--- src/rtl/stopwatch_pkg.sv ---
// Shared stopwatch definitions: FSM state encoding, digit count and BCD limit.
// Used by stopwatch_ctrl and bcd_digit.
package stopwatch_pkg;
   typedef enum logic [1:0] {
      IDLE  = 2'd0,
      RUN   = 2'd1,
      PAUSE = 2'd2,
      LAP   = 2'd3
   } sw_state_t;

   localparam int         DIGITS  = 4;
   localparam logic [3:0] BCD_MAX = 4'd9;

   // One-cycle accepted key events, bit order matches {lap, clear, start}
   typedef struct packed {
      logic lap;
      logic clear;
      logic start;
   } sw_keys_t;
endpackage

--- src/rtl/bcd_digit.sv ---
// One decade of the stopwatch counter: wraps 9->0 on enable and carries
// into the next decade in the same cycle.
module bcd_digit
   import stopwatch_pkg::*;
(
   input  logic       CLOCK_50,
   input  logic       reset,
   input  logic       en,
   input  logic       clr,
   output logic [3:0] digit,
   output logic       carry
);
   logic [3:0] r_digit;

   assign digit = r_digit;
   assign carry = en && (r_digit == BCD_MAX);

   always_ff @(posedge CLOCK_50 or negedge reset) begin
      if (!reset)
         r_digit <= '0;
      else if (clr)
         r_digit <= '0;
      else if (en)
         r_digit <= (r_digit == BCD_MAX) ? 4'd0 : r_digit + 4'd1;
   end
endmodule

--- src/rtl/stopwatch_ctrl.sv ---
// Four-digit BCD stopwatch: key synchronizers, prescaler, start/pause/clear FSM.
// Define STOPWATCH_LAP_EN to build the LAP state, lap snapshot and key_lap path.
module stopwatch_ctrl
   import stopwatch_pkg::*;
#(
   parameter int TICK_DIV = 500000
)(
   input  logic        CLOCK_50,
   input  logic        reset,
   input  logic        key_start,
   input  logic        key_clear,
   input  logic        key_lap,
   output logic [15:0] disp,
   output logic        running,
   output logic        lap_active,
   output logic        overflow
);
   localparam int PW = $clog2(TICK_DIV);

   sw_state_t              r_state;
   logic                   r_running;
   logic [2:0]             w_key_raw, r_s1, r_s2, r_s3, r_arm;
   logic [1:0]             r_vld;
   sw_keys_t               r_evt;
   logic [PW-1:0]          r_presc;
   logic                   r_ovf;
   logic                   w_active, w_tick, w_to_idle;
   logic [DIGITS:0]        w_en;
   logic [DIGITS-1:0][3:0] w_digit;
   logic [15:0]            w_count;

`ifdef STOPWATCH_LAP_EN
   logic        r_lap;
   logic [15:0] r_snap;
   logic        w_lap_acc;
   assign w_key_raw = {key_lap, key_clear, key_start};
`else
   logic w_unused_lap;
   assign w_unused_lap = key_lap | r_evt.lap;
   assign w_key_raw    = {1'b0, key_clear, key_start};
`endif

   // A key only arms once it has been seen low after reset, so a key held
   // through reset release never produces an event.
   always_ff @(posedge CLOCK_50 or negedge reset) begin
      if (!reset) begin
         r_s1  <= '0;
         r_s2  <= '0;
         r_s3  <= '0;
         r_arm <= '0;
         r_vld <= '0;
         r_evt <= '0;
      end else begin
         r_s1  <= w_key_raw;
         r_s2  <= r_s1;
         r_s3  <= r_s2;
         r_vld <= {r_vld[0], 1'b1};
         if (r_vld[1])
            r_arm <= r_arm | ~r_s2;
         r_evt <= sw_keys_t'(r_s2 & ~r_s3 & r_arm);
      end
   end

   assign w_active  = (r_state == RUN) || (r_state == LAP);
   assign w_tick    = w_active && (r_presc == PW'(TICK_DIV - 1));
   assign w_to_idle = (r_state == PAUSE) && r_evt.clear;

   assign w_en[0] = w_tick;
   for (genvar i = 0; i < DIGITS; i++) begin : g_dig
      bcd_digit u_dig (
         .CLOCK_50 (CLOCK_50),
         .reset    (reset),
         .en       (w_en[i]),
         .clr      (w_to_idle),
         .digit    (w_digit[i]),
         .carry    (w_en[i+1])
      );
   end
   assign w_count = w_digit;

   always_ff @(posedge CLOCK_50 or negedge reset) begin
      if (!reset) begin
         r_presc <= '0;
         r_ovf   <= 1'b0;
      end else if (w_to_idle) begin
         r_presc <= '0;
         r_ovf   <= 1'b0;
      end else if (w_active) begin
         r_presc <= w_tick ? '0 : r_presc + 1'b1;
         if (w_en[DIGITS])
            r_ovf <= 1'b1;
      end
   end

   // Each case arm takes the highest-priority event that is legal in that state.
   always_ff @(posedge CLOCK_50 or negedge reset) begin
      if (!reset) begin
         r_state   <= IDLE;
         r_running <= 1'b0;
`ifdef STOPWATCH_LAP_EN
         r_lap     <= 1'b0;
`endif
      end else begin
         case (r_state)
            IDLE:
               if (r_evt.start) begin
                  r_state   <= RUN;
                  r_running <= 1'b1;
               end
            RUN:
               if (r_evt.start) begin
                  r_state   <= PAUSE;
                  r_running <= 1'b0;
               end
`ifdef STOPWATCH_LAP_EN
               else if (r_evt.lap) begin
                  r_state <= LAP;
                  r_lap   <= 1'b1;
               end
`endif
            PAUSE:
               if (r_evt.clear) begin
                  r_state <= IDLE;
               end else if (r_evt.start) begin
                  r_state   <= RUN;
                  r_running <= 1'b1;
               end
`ifdef STOPWATCH_LAP_EN
            LAP:
               if (r_evt.lap) begin
                  r_state <= RUN;
                  r_lap   <= 1'b0;
               end
`endif
            default: begin
               r_state   <= IDLE;
               r_running <= 1'b0;
            end
         endcase
      end
   end

`ifdef STOPWATCH_LAP_EN
   assign w_lap_acc = (r_state == RUN) && r_evt.lap && !r_evt.start;

   always_ff @(posedge CLOCK_50 or negedge reset) begin
      if (!reset)
         r_snap <= '0;
      else if (w_lap_acc)
         r_snap <= w_count;
   end

   assign disp       = (r_state == LAP) ? r_snap : w_count;
   assign lap_active = r_lap;
`else
   assign disp       = w_count;
   assign lap_active = 1'b0;
`endif

   assign running  = r_running;
   assign overflow = r_ovf;
endmodule

--- config.mk ---
export PLATFORM = asap7
export DESIGN_NAME = stopwatch_ctrl
export DESIGN_NICKNAME = d
export VERILOG_FILES = /design/src/rtl/stopwatch_pkg.sv /design/src/rtl/bcd_digit.sv /design/src/rtl/stopwatch_ctrl.sv
export SDC_FILE = /design/constraint.sdc
export NUM_CORES = 1
export LEC_CHECK = 0
export ABC_AREA = 1
export CAP_MARGIN = 20
export CORE_MARGIN = 2
export CORE_UTILIZATION = 63
export CORNER = TC
export DETAILED_ROUTE_END_ITERATION = 12
export DONT_BUFFER_PORTS = 1
export PLACE_DENSITY = 0.81
export SETUP_SLACK_MARGIN = 40.0
export SYNTH_ARGS = -nofsm -noshare
export SYNTH_HDL_FRONTEND = slang
export SYNTH_HIERARCHICAL = 1
export SYNTH_MINIMUM_KEEP_SIZE = 0
export SYNTH_SLANG_ARGS = --single-unit
--- constraint.sdc ---
# times in ps, capacitances in fF
create_clock -name CLOCK_50 -period 550 [get_ports CLOCK_50]
set_clock_uncertainty 20 [all_clocks]
set_input_delay 82.5 -clock CLOCK_50 [delete_from_list [all_inputs] [get_ports CLOCK_50]]
set_output_delay 82.5 -clock CLOCK_50 [all_outputs]
set_load 2 [all_outputs]
==> reports/qor.yml, run 1 <==
sta:
  worst_pin_slew_ps: 216
  finalSetupTns_ps: 0
  slew_violations: 0
  fin_crit_sh_pct: 88.2
  max_freq_ghz: 2.06
  slew_headroom_pct: 32.5
  setup_viol: 0
  fin_crit_ps: 485
  timing_hold_violations_final: 0
  rsz0062_at_grt: "no"
route:
  routed_wl_um: 688
  drt_first_pass_iters: 2
  routed-wl-m3_um: 354
  drtAntennaViolNets: 0
  drtIter0Drc: 83
  post_drt_wl_per_cell_um: 1.54
  remaining_drc_errors: 0
  drt-m2-wl_um: 265
  via_count: 2710
  via_per_inst: 6.08
  m4WireLength_um: 61
cells_and_area:
  nNetsFinal: 388
  area_delta_synth_final_pct: 10.4
  diodes: 0
  final_common_cell: "TIEHIx1"
  fin_area_um2: 51.7
  fill_cells: 368
  drive_gt1_share_pct: 27.1
  final_cell_mix: "TIEHIx1 (52), DFFASRHQNx1 (51), NOR2x1 (33)"
power_and_ir_drop:
  p_per_area_nw_per_um2: 4370
  total_power_uw: 226
  irDropWorstVdd_mv: 1.77
  power_leakage_uw: 0.0377
clock_network:
  insertion_delay_ps: 59
  cts_tree: "built"
  clockBufferDepth: 2
  cts_num_sinks: 51
  htree_levels: 2
  numCtsBuffers: 5
  clk_pin_slew_ps: 48
  root_buffer: "BUFx2"
die:
  core_um2: 71.4
  row_count: 31
  ios: 24
  dieArea_um2: 159
  die-width_um: 12.6
  initial_core_util_pct: 65.6
  die_h_um: 12.6
logic_synthesis:
  synth-seq-cells: 51
  yosysSeqAreaShare_pct: 41.3
  yosysUniqueCellTypes: 35
  yosysWarningCount: 36
  syn_inst: 327
  async_reset_ff_share_pct: 100
  synthFlopType: "DFFASRHQNx1"
  synth_top_cell_by_area: "DFFASRHQNx1"
  synth_area_leaders: "DFFASRHQNx1 (41%), NOR2x1 (6.7%), NAND2x1 (5.8%)"
  syn_area_per_cell_um2: 0.143
  netlist_area_um2: 46.8
  post-synth-top-area-fraction_pct: 41.3
placement:
  placed_area_um2: 49.8
  gp_congestion: 0.541
  hpwlAfterDp_um: 538
  port-buffer-count: 0
global_routing:
  grt_usage_pct: 5.44
  grt_overflow_total: 0
  grt_max_degree: 52
  grt_pass1_vias: 2573
  grt_pass1_wl_um: 1190
critical_path:
  criticalPathCategory: "flip-flop to flip-flop"
  end_kind: "flip-flop"
  path_max_fanout: 5
  crit_arrival_ps: 512
  critPathLaunchType: "flip-flop"
  reg2reg_slack_ps: 65
  cp.required_ps: 577
hold_path:
  worstHoldPathType: "input pin to flip-flop"
flow_run:
  drv_cap: 0
run_status:
  outcome: "complete, no violations"
metal layers:
metal	vias to the layer above	part of all wire, %	track usage [%]
M2	1507	39	12.1
M4	19	8.9	2.01
M5	0	1.0	0.829
M3	117	51	11.4
M7	-	0	0
M1	1067	-	-
M6	0	0	0
path summary, 6_finish.rpt:
path	startpoint	to	cells after the start
setup / recovery	r_presc[1]	g_dig[3].u_dig/digit[1]	15
hold / removal	key_start	r_s1[0]	2
setup reg to reg	r_presc[1]	g_dig[3].u_dig/digit[1]	15
hold reg to reg	r_s1[0]	r_s2[0]	1
max in group asynchronous	reset	r_presc[15]	1
min in group asynchronous	reset	r_s3[0]	1
sequential cells by signal, indices dropped and copies added (netlist names):
| signal | count |
|---|---|
| r_presc | 19 |
| r_s1 | 2 |
| r_vld | 2 |
| r_state | 2 |
| running | 1 |
| g_dig.u_dig/digit | 16 |
| overflow | 1 |
| r_s3 | 2 |
| r_arm | 2 |
| r_evt | 2 |
| r_s2 | 2 |
Yosys cell counts (2+ instances only):
master and count:
DFFASRHQNx1 51, NOR2x1 36, INVx1 32, NAND2x1 31, OAI21x1 21, AO21x1 19
NOR2x2 17, NAND2x2 14, AND2x2 11, AND3x1 11, NAND3x1 10, INVx2 9
INVx3 8, AOI21x1 6, BUFx6f 6, NOR3x1 6, OA21x2 6, TIEHIx1 5
AND2x4 4, INVx4 4, INVx8 4, AND4x1 2, AO32x1 2
repair_timing:
item	CTS	global route
setup buffers	2	1
gates resized for setup	1	3
endpoints found under the hold margin	53	0
endpoints found under the setup margin	4	4
pin swaps	0	1
hold buffers	5	0
worst max-delay path: stages (launching register included):
cell	delay, ps
DFFASRHQNx1	78
NOR2x2	26
NAND2x2	30
NOR2x1	27
AND5x2	39
NAND3x1	28
NOR2x2	25
NAND3x1	33
NOR2x2	25
NAND3x1	33
NOR2x2	25
NOR2x2	22
INVx3	17
NAND2x2	15
NAND2x1	12
NOR2x1	11
power by group:
group	switching (uW)	internal, uW	total [uW]
combinational	42.1	25.8	67.9
sequential	9.13	86.5	95.6
clock	36.5	25.9	62.4
cells by family (layout without fill, tap and decap cells):
family / after synthesis / after routing / synth area share [%]
flip-flops: 51 / 51 / 41.3
buffers and inverters: 64 / 74 / 9.37
XOR/XNOR: 1 / 1 / 0.374
other: 6 / 53 / 0.560
AO/OA/AOI/OAI: 57 / 57 / 12.9
AND/OR/NAND/NOR: 148 / 148 / 35.5
final cells by class:
cell class	count	area, um2	share of cell area, %
multi-input combinational	206	23.2	44.9
tie	53	2.32	4.48
timing repair buffer	9	0.714	1.38
clock buffer	7	0.773	1.49
clock inverter	1	0.117	0.226
tap	62	1.81	3.50
sequential	51	19.3	37.4
inverter	57	3.44	6.66
metrics by stage:
stage                     hold slack (ps)  worst slack (ps)  utilization, %  instances
final                                11.1              64.7            72.4        446
after global routing                 5.70              42.6            72.4        446
after CTS                            9.96              42.9            71.9        445
after detailed placement             27.5              31.3            69.8        430
after global placement               26.9              40.7            69.8        430
after floorplan                      26.6              76.9               -        374
Note: power is estimated with default switching activity, not from simulation.
==> run 2: changes to the inputs <==
CORE_UTILIZATION = 57   (was 63)
CTS_CLUSTER_SIZE = 8   (was unset)
PLACE_DENSITY = 0.78   (was 0.81)
SLEW_MARGIN = 25   (was unset)
clock period = 442 ps   (was 550 ps; I/O delays follow)
==> reports/qor.yml, run 2 (synthesized netlist as in run 1, its figures left out) <==
run_status:
  outcome: "complete, no violations"
sta:
  rsz0062_at_grt: "yes"
  setup_viol: 0  # unchanged
  fin_crit_sh_pct: 89.8  # +1.6 points
  timing_hold_violations_final: 0  # unchanged
  finalSetupTns_ps: 0  # unchanged
  max_freq_ghz: 2.52  # +22%
  worst_pin_slew_ps: 138  # -78.3 ps
  slew_headroom_pct: 56.9  # +24 points
  finalHoldWorstSlack_ps: 9.07  # -2.07 ps
  setup_ws_ps: 45.1  # -19.6 ps
  fin_crit_ps: 397  # -88.4 ps
  slew_violations: 0  # unchanged
global_routing:
  grt_pass1_wl_um: 1240  # +3.9%
  grt_pass1_vias: 2709  # +5.3%
  m4_usage_pct: 1.61  # -0.40 points
  grt_usage_pct: 5.53  # +0.085 points
  grt_max_degree: 52  # unchanged
  use_m2_pct: 11.8  # -0.26 points
  gr-max-usage-layer: "M3"
  use_m3_pct: 12.1  # +0.75 points
  grt_overflow_total: 0  # unchanged
critical_path:
  criticalPathCategory: "flip-flop to flip-flop"
  cpMostUsedCell: "NOR2x2"
  crit_cells: 15  # unchanged
  critPathTopFamily: "simple AND/OR/NAND/NOR gates"
  crit_arrival_ps: 424  # -89 ps
  max_stage_delay_ps: 77  # about the same
  cp.required_ps: 469  # -108 ps
  r2r.worst_path.cells: 15  # unchanged
  crit_buf_inv: 1  # unchanged
  end_kind: "flip-flop"
  crit_slowest_cell: "DFFASRHQNx1"
  critPathLaunchType: "flip-flop"
  crit_chain: "NOR2x2 > NAND2x2 > NOR2x2 > AND5x2 > NAND3x2 > NOR2x2 > NAND3x2 > NOR2x2 > NAND3x2 > NOR2x2 > NOR2x2 > INVx3 > NAND2x2 > NAND2x1 > NOR2x1"
  path_max_fanout: 4  # -1
route:
  m4WireLength_um: 63  # +3.3%
  post_drt_wl_per_cell_um: 1.56  # +0.84%
  remaining_drc_errors: 0  # unchanged
  drt_first_pass_iters: 3  # +1
  drt-m2-wl_um: 264  # -0.38%
  via_count: 2827  # +4.3%
  via_per_inst: 5.93  # -2.5%
  routed_wl_um: 742  # +7.8%
  drtAntennaViolNets: 0  # unchanged
  routed-wl-m3_um: 402  # +14%
  drtIter0Drc: 37  # -55%
placement:
  gp_congestion: 0.560  # +3.5%
  port-buffer-count: 0  # unchanged
  dp_slack_ps: 2.52  # -28.7 ps
  hpwlAfterDp_um: 568  # +5.6%
power_and_ir_drop:
  intPower_uw: 167  # +21%
  p_switching_uw: 118  # +35%
  power_leakage_uw: 0.0436  # +16%
  irDropWorstVdd_mv: 2.49  # +41%
  combinationalPowerShare_pct: 35.3  # +5.2 points
  p_seq_share_pct: 41.0  # -1.3 points
  p_per_area_nw_per_um2: 5170  # +18%
  power.share.switching_pct: 41.5  # +2.7 points
  p_clk_share_pct: 23.7  # -3.9 points
cells_and_area:
  largest_reg_flops: 19  # unchanged
  area_delta_synth_final_pct: 17.8
  top_register: "r_presc"
  drive_gt1_share_pct: 33.4  # +6.3 points
  nNetsFinal: 417  # +7.5%
  diodes: 0  # unchanged
  final_common_cell: "TIEHIx1"
  final_cell_mix: "TIEHIx1 (52), DFFASRHQNx1 (51), INVx1 (32), NOR2x1 (32), NAND2x1 (30)"
die:
  die-width_um: 13.1  # +3.5%
  dieArea_um2: 171  # +7.1%
  core_um2: 77.4  # +8.5%
  die_h_um: 13.1  # +3.5%
  row_count: 32  # +3.2%
  initial_core_util_pct: 60.5  # -5.1 points
  ios: 24  # unchanged
clock_network:
  root_buffer: "BUFx2"
  insertion_delay_ps: 63  # +3 ps
  numCtsBuffers: 5  # unchanged
  htree_levels: 2  # unchanged
  clockBufferDepth: 2  # unchanged
  clk_pin_slew_ps: 51  # +4 ps
  cts_num_sinks: 51  # unchanged
  cts_tree: "built"
hold_path:
  min_path_cells: 3  # +1
  worstHoldPathType: "input pin to flip-flop"
flow_run:
  drv_cap: 0  # unchanged
run 2: cell types whose count changed in the layout (fill, tap and decap cells not counted), moves of 2 or more:
cell	previous run	this run
BUFx2	10	15
NAND3x2	1	4
BUFx10	2	0
BUFx12f	0	2
INVx5	0	2
NAND3x1	10	7
BUFx3	4	25
run 2: power by group through the flow:
stage               clock network (uW)  registers (uW)  logic (uW)
floorplan                            0             123        71.2
CTS                               68.7             117        97.2
finish                            67.5             117         101
global placement                     0             122        83.1
global route                      72.7             118         106
detailed placement                   0             122        84.3
run 2: path summary, 6_finish.rpt:
path	startpoint	to	slack (ps)
max in group asynchronous	reset	g_dig[0].u_dig/digit[3]	327
worst min-delay path	key_clear	r_s1[1]	9
worst max-delay path	r_presc[1]	g_dig[3].u_dig/digit[1]	45
worst min register to register	r_vld[0]	r_vld[1]	26
worst max register to register	r_presc[1]	g_dig[3].u_dig/digit[1]	45
min in group asynchronous	reset	r_presc[16]	17
run 2: worst register-to-register path, delay by kind of cell, from the launching register on:
| kind | cells | stage delay, ps |
|---|---|---|
| AND/OR/NAND/NOR | 14 | 272 |
| buffers and inverters | 1 | 14 |
| flip-flops | 1 | 77 |
run 2: timing repair:
item,in CTS,in global routing
endpoints found under the hold margin,53,7
setup buffers,8,5
resized for setup,1,2
pin swaps,4,8
hold buffers,7,3
endpoints found under the setup margin,5,5
run 2: metrics by stage:
stage               total power (uW)  std cells  area (um2)  utilization (%)
floorplan                        194        374        49.6                -
global placement                 205        444        51.6             66.6
detailed placement               206        444        51.6             66.6
CTS                              283        467        53.9             69.6
global route                     296        477        55.2             71.2
finish                           285        477        55.2             71.2
run 2: routing by layer:
layer,up-vias,part of all wire (%)
M2,1565,36
M4,17,8.5
M5,0,1.6
M7,-,0
M1,1122,-
M3,123,54
M6,0,0
run 2: area by class of cell:
type | instances | area (um2)
Multi-Input combinational cell | 206 | 23.7
Fill cell | 381 | 22.3
Sequential cell | 51 | 19.3
Timing Repair Buffer | 38 | 3.59
Inverter | 57 | 3.44
Tie cell | 53 | 2.32
Tap cell | 64 | 1.87
Clock inverter | 3 | 0.554
Clock buffer | 5 | 0.365
==> run 3: changes to the inputs <==
CORE_UTILIZATION = 59   (was 57)
CTS_BUF_LIST = BUFx2_ASAP7_75t_R   (was unset)
PLACE_DENSITY = 0.8   (was 0.78)
==> reports/qor.yml, run 3 (synthesized netlist as in run 1, its figures left out) <==
run_status:
  outcome: "complete, no violations"
die:
  initial_core_util_pct: 61.2  # +0.74 points
  ios: 24  # unchanged
  die_h_um: 12.9  # -1.2%
  die-width_um: 12.9  # -1.2%
  core_um2: 76.5  # -1.2%
  row_count: 32  # unchanged
  dieArea_um2: 167  # -2.4%
cells_and_area:
  final_common_cell: "TIEHIx1"
  drive_gt1_share_pct: 34.1  # +0.64 points
  nNetsFinal: 421  # +0.96%
  largest_reg_flops: 19  # unchanged
  multiInputGateArea_um2: 23.7  # unchanged
  top_register: "r_presc"
  final_cell_mix: "TIEHIx1 (52), DFFASRHQNx1 (51), INVx1 (32), NOR2x1 (32)"
  area_delta_synth_final_pct: 18.7
  diodes: 0  # unchanged
  fill_cells: 383  # +0.52%
  seq_area_um2: 19.3  # unchanged
global_routing:
  grt_overflow_total: 0  # unchanged
  grt_usage_pct: 5.55  # +0.027 points
  grt_pass1_wl_um: 1240  # +0.16%
  grt_pass1_vias: 2718  # +0.33%
  grt_max_degree: 52  # unchanged
route:
  via_count: 2839  # +0.42%
  post_drt_wl_per_cell_um: 1.57  # +1.0%
  dr.max_layer_used: "M5"
  drt-m2-wl_um: 274  # +3.8%
  drtIter0Drc: 58  # +57%
  routed_wl_um: 756  # +1.9%
  remaining_drc_errors: 0  # unchanged
  drt_first_pass_iters: 3  # unchanged
  via_per_inst: 5.90  # -0.41%
  drtAntennaViolNets: 0  # unchanged
  m4WireLength_um: 61  # -3.2%
  routed-wl-m3_um: 408  # +1.5%
power_and_ir_drop:
  p_per_area_nw_per_um2: 5170  # about the same
  total_power_uw: 287  # +0.84%
  power_leakage_uw: 0.0446  # +2.3%
  irDropWorstVdd_mv: 2.51  # +0.83%
clock_network:
  htree_levels: 2  # unchanged
  clockBufferDepth: 2  # unchanged
  insertion_delay_ps: 61  # about the same
  cts_tree: "built"
  cts_num_sinks: 51  # unchanged
  numCtsBuffers: 5  # unchanged
  clk_pin_slew_ps: 54  # +3 ps
  root_buffer: "BUFx2"
sta:
  finalSetupTns_ps: 0  # unchanged
  max_freq_ghz: 2.48  # -1.5%
  fin_crit_sh_pct: 91.2  # +1.4 points
  setup_viol: 0  # unchanged
  slew_violations: 0  # unchanged
  worst_pin_slew_ps: 137  # -0.499 ps
  timing_hold_violations_final: 0  # unchanged
  fin_crit_ps: 403  # +6.01 ps
  rsz0062_at_grt: "yes"
  slew_headroom_pct: 57.1  # +0.16 points
placement:
  hpwlAfterDp_um: 561  # -1.2%
  port-buffer-count: 0  # unchanged
  gp_congestion: 0.539  # -3.6%
critical_path:
  r2r-start: "r_presc[12]"
  cp.required_ps: 483  # +14 ps
  critPathLaunchType: "flip-flop"
  criticalPathCategory: "flip-flop to flip-flop"
  crit_arrival_ps: 444  # +20 ps
  end_kind: "flip-flop"
  critPathLaunch: "r_presc[12]"
  path_max_fanout: 4  # unchanged
hold_path:
  worstHoldPathType: "input pin to asynchronous set/reset pin"
flow_run:
  drv_cap: 0  # unchanged
==> run 3: report_power, final <==
| group | internal (uW) | switching, uW | total, uW |
|---|---|---|---|
| registers | 108 | 9.63 | 117 |
| logic | 43.6 | 59.2 | 103 |
| clock network | 17.1 | 50.4 | 67.5 |
| total | 168 | 119 | 287 |
==> run 3: metrics by stage <==
stage / hold slack (ps) / worst slack, ps / area (um2) / util [%] / instances
floorplan: 25.1 / 14.7 / 49.6 / - / 374
global placement: 26.4 / 16.8 / 51.5 / 67.3 / 443
detailed placement: 26.4 / 10.8 / 51.5 / 67.3 / 443
CTS: 8.42 / 40.0 / 54.3 / 71.0 / 471
global route: 2.48 / 22.5 / 55.6 / 72.7 / 481
finish: 3.78 / 39.1 / 55.6 / 72.7 / 481
==> run 3: area by class of cell <==
cell class / count / area share (%)
Clock buffer: 5 / 0.656
Clock inverter: 3 / 0.997
Inverter: 57 / 6.19
Multi-Input combinational cell: 206 / 42.6
Sequential cell: 51 / 34.8
Tap cell: 64 / 3.36
Tie cell: 53 / 4.17
Timing Repair Buffer: 42 / 7.21
==> run 3: per-layer routing <==
metal / track usage [%] / vias to the layer above
M3: 12.0 / 112
M1: - / 1129
M2: 12.1 / 1583
M7: 0 / -
M5: 1.10 / 0
M6: 0 / 0
M4: 1.70 / 15
==> run 3: timing repair <==
action | 4_1_cts | 5_1_grt
endpoints found under the setup margin | 5 | 7
hold buffers | 7 | 2
setup buffers | 13 | 6
resized for setup | 3 | 0
pin swaps | 10 | 11
endpoints found under the hold margin | 53 | 9
==> run 3: worst paths after layout <==
check                                                to  slack (ps)  cells past startpoint
worst max-delay path                           overflow          39                     15
worst min-delay path            g_dig[2].u_dig/digit[1]           4                      3
worst max register to register                 overflow          39                     15
worst min register to register                  r_s2[1]          27                      1
max in group asynchronous                   r_presc[15]         340                      4
min in group CLOCK_50                           r_s1[0]          10                      3
==> run 3: critical path, cell delays in order, from the launching register on <==
cell and delay (ps):
DFFASRHQNx1 70, INVx2 13, NOR2x1 12, NAND2x1 21
NOR2x1 17, AND5x2 33, NAND3x2 21, NOR2x2 22
NAND3x2 19, NOR2x2 23, NAND3x2 19, NOR2x2 26
NAND3x1 27, NOR2x1 15, AO21x1 22, AND2x2 20
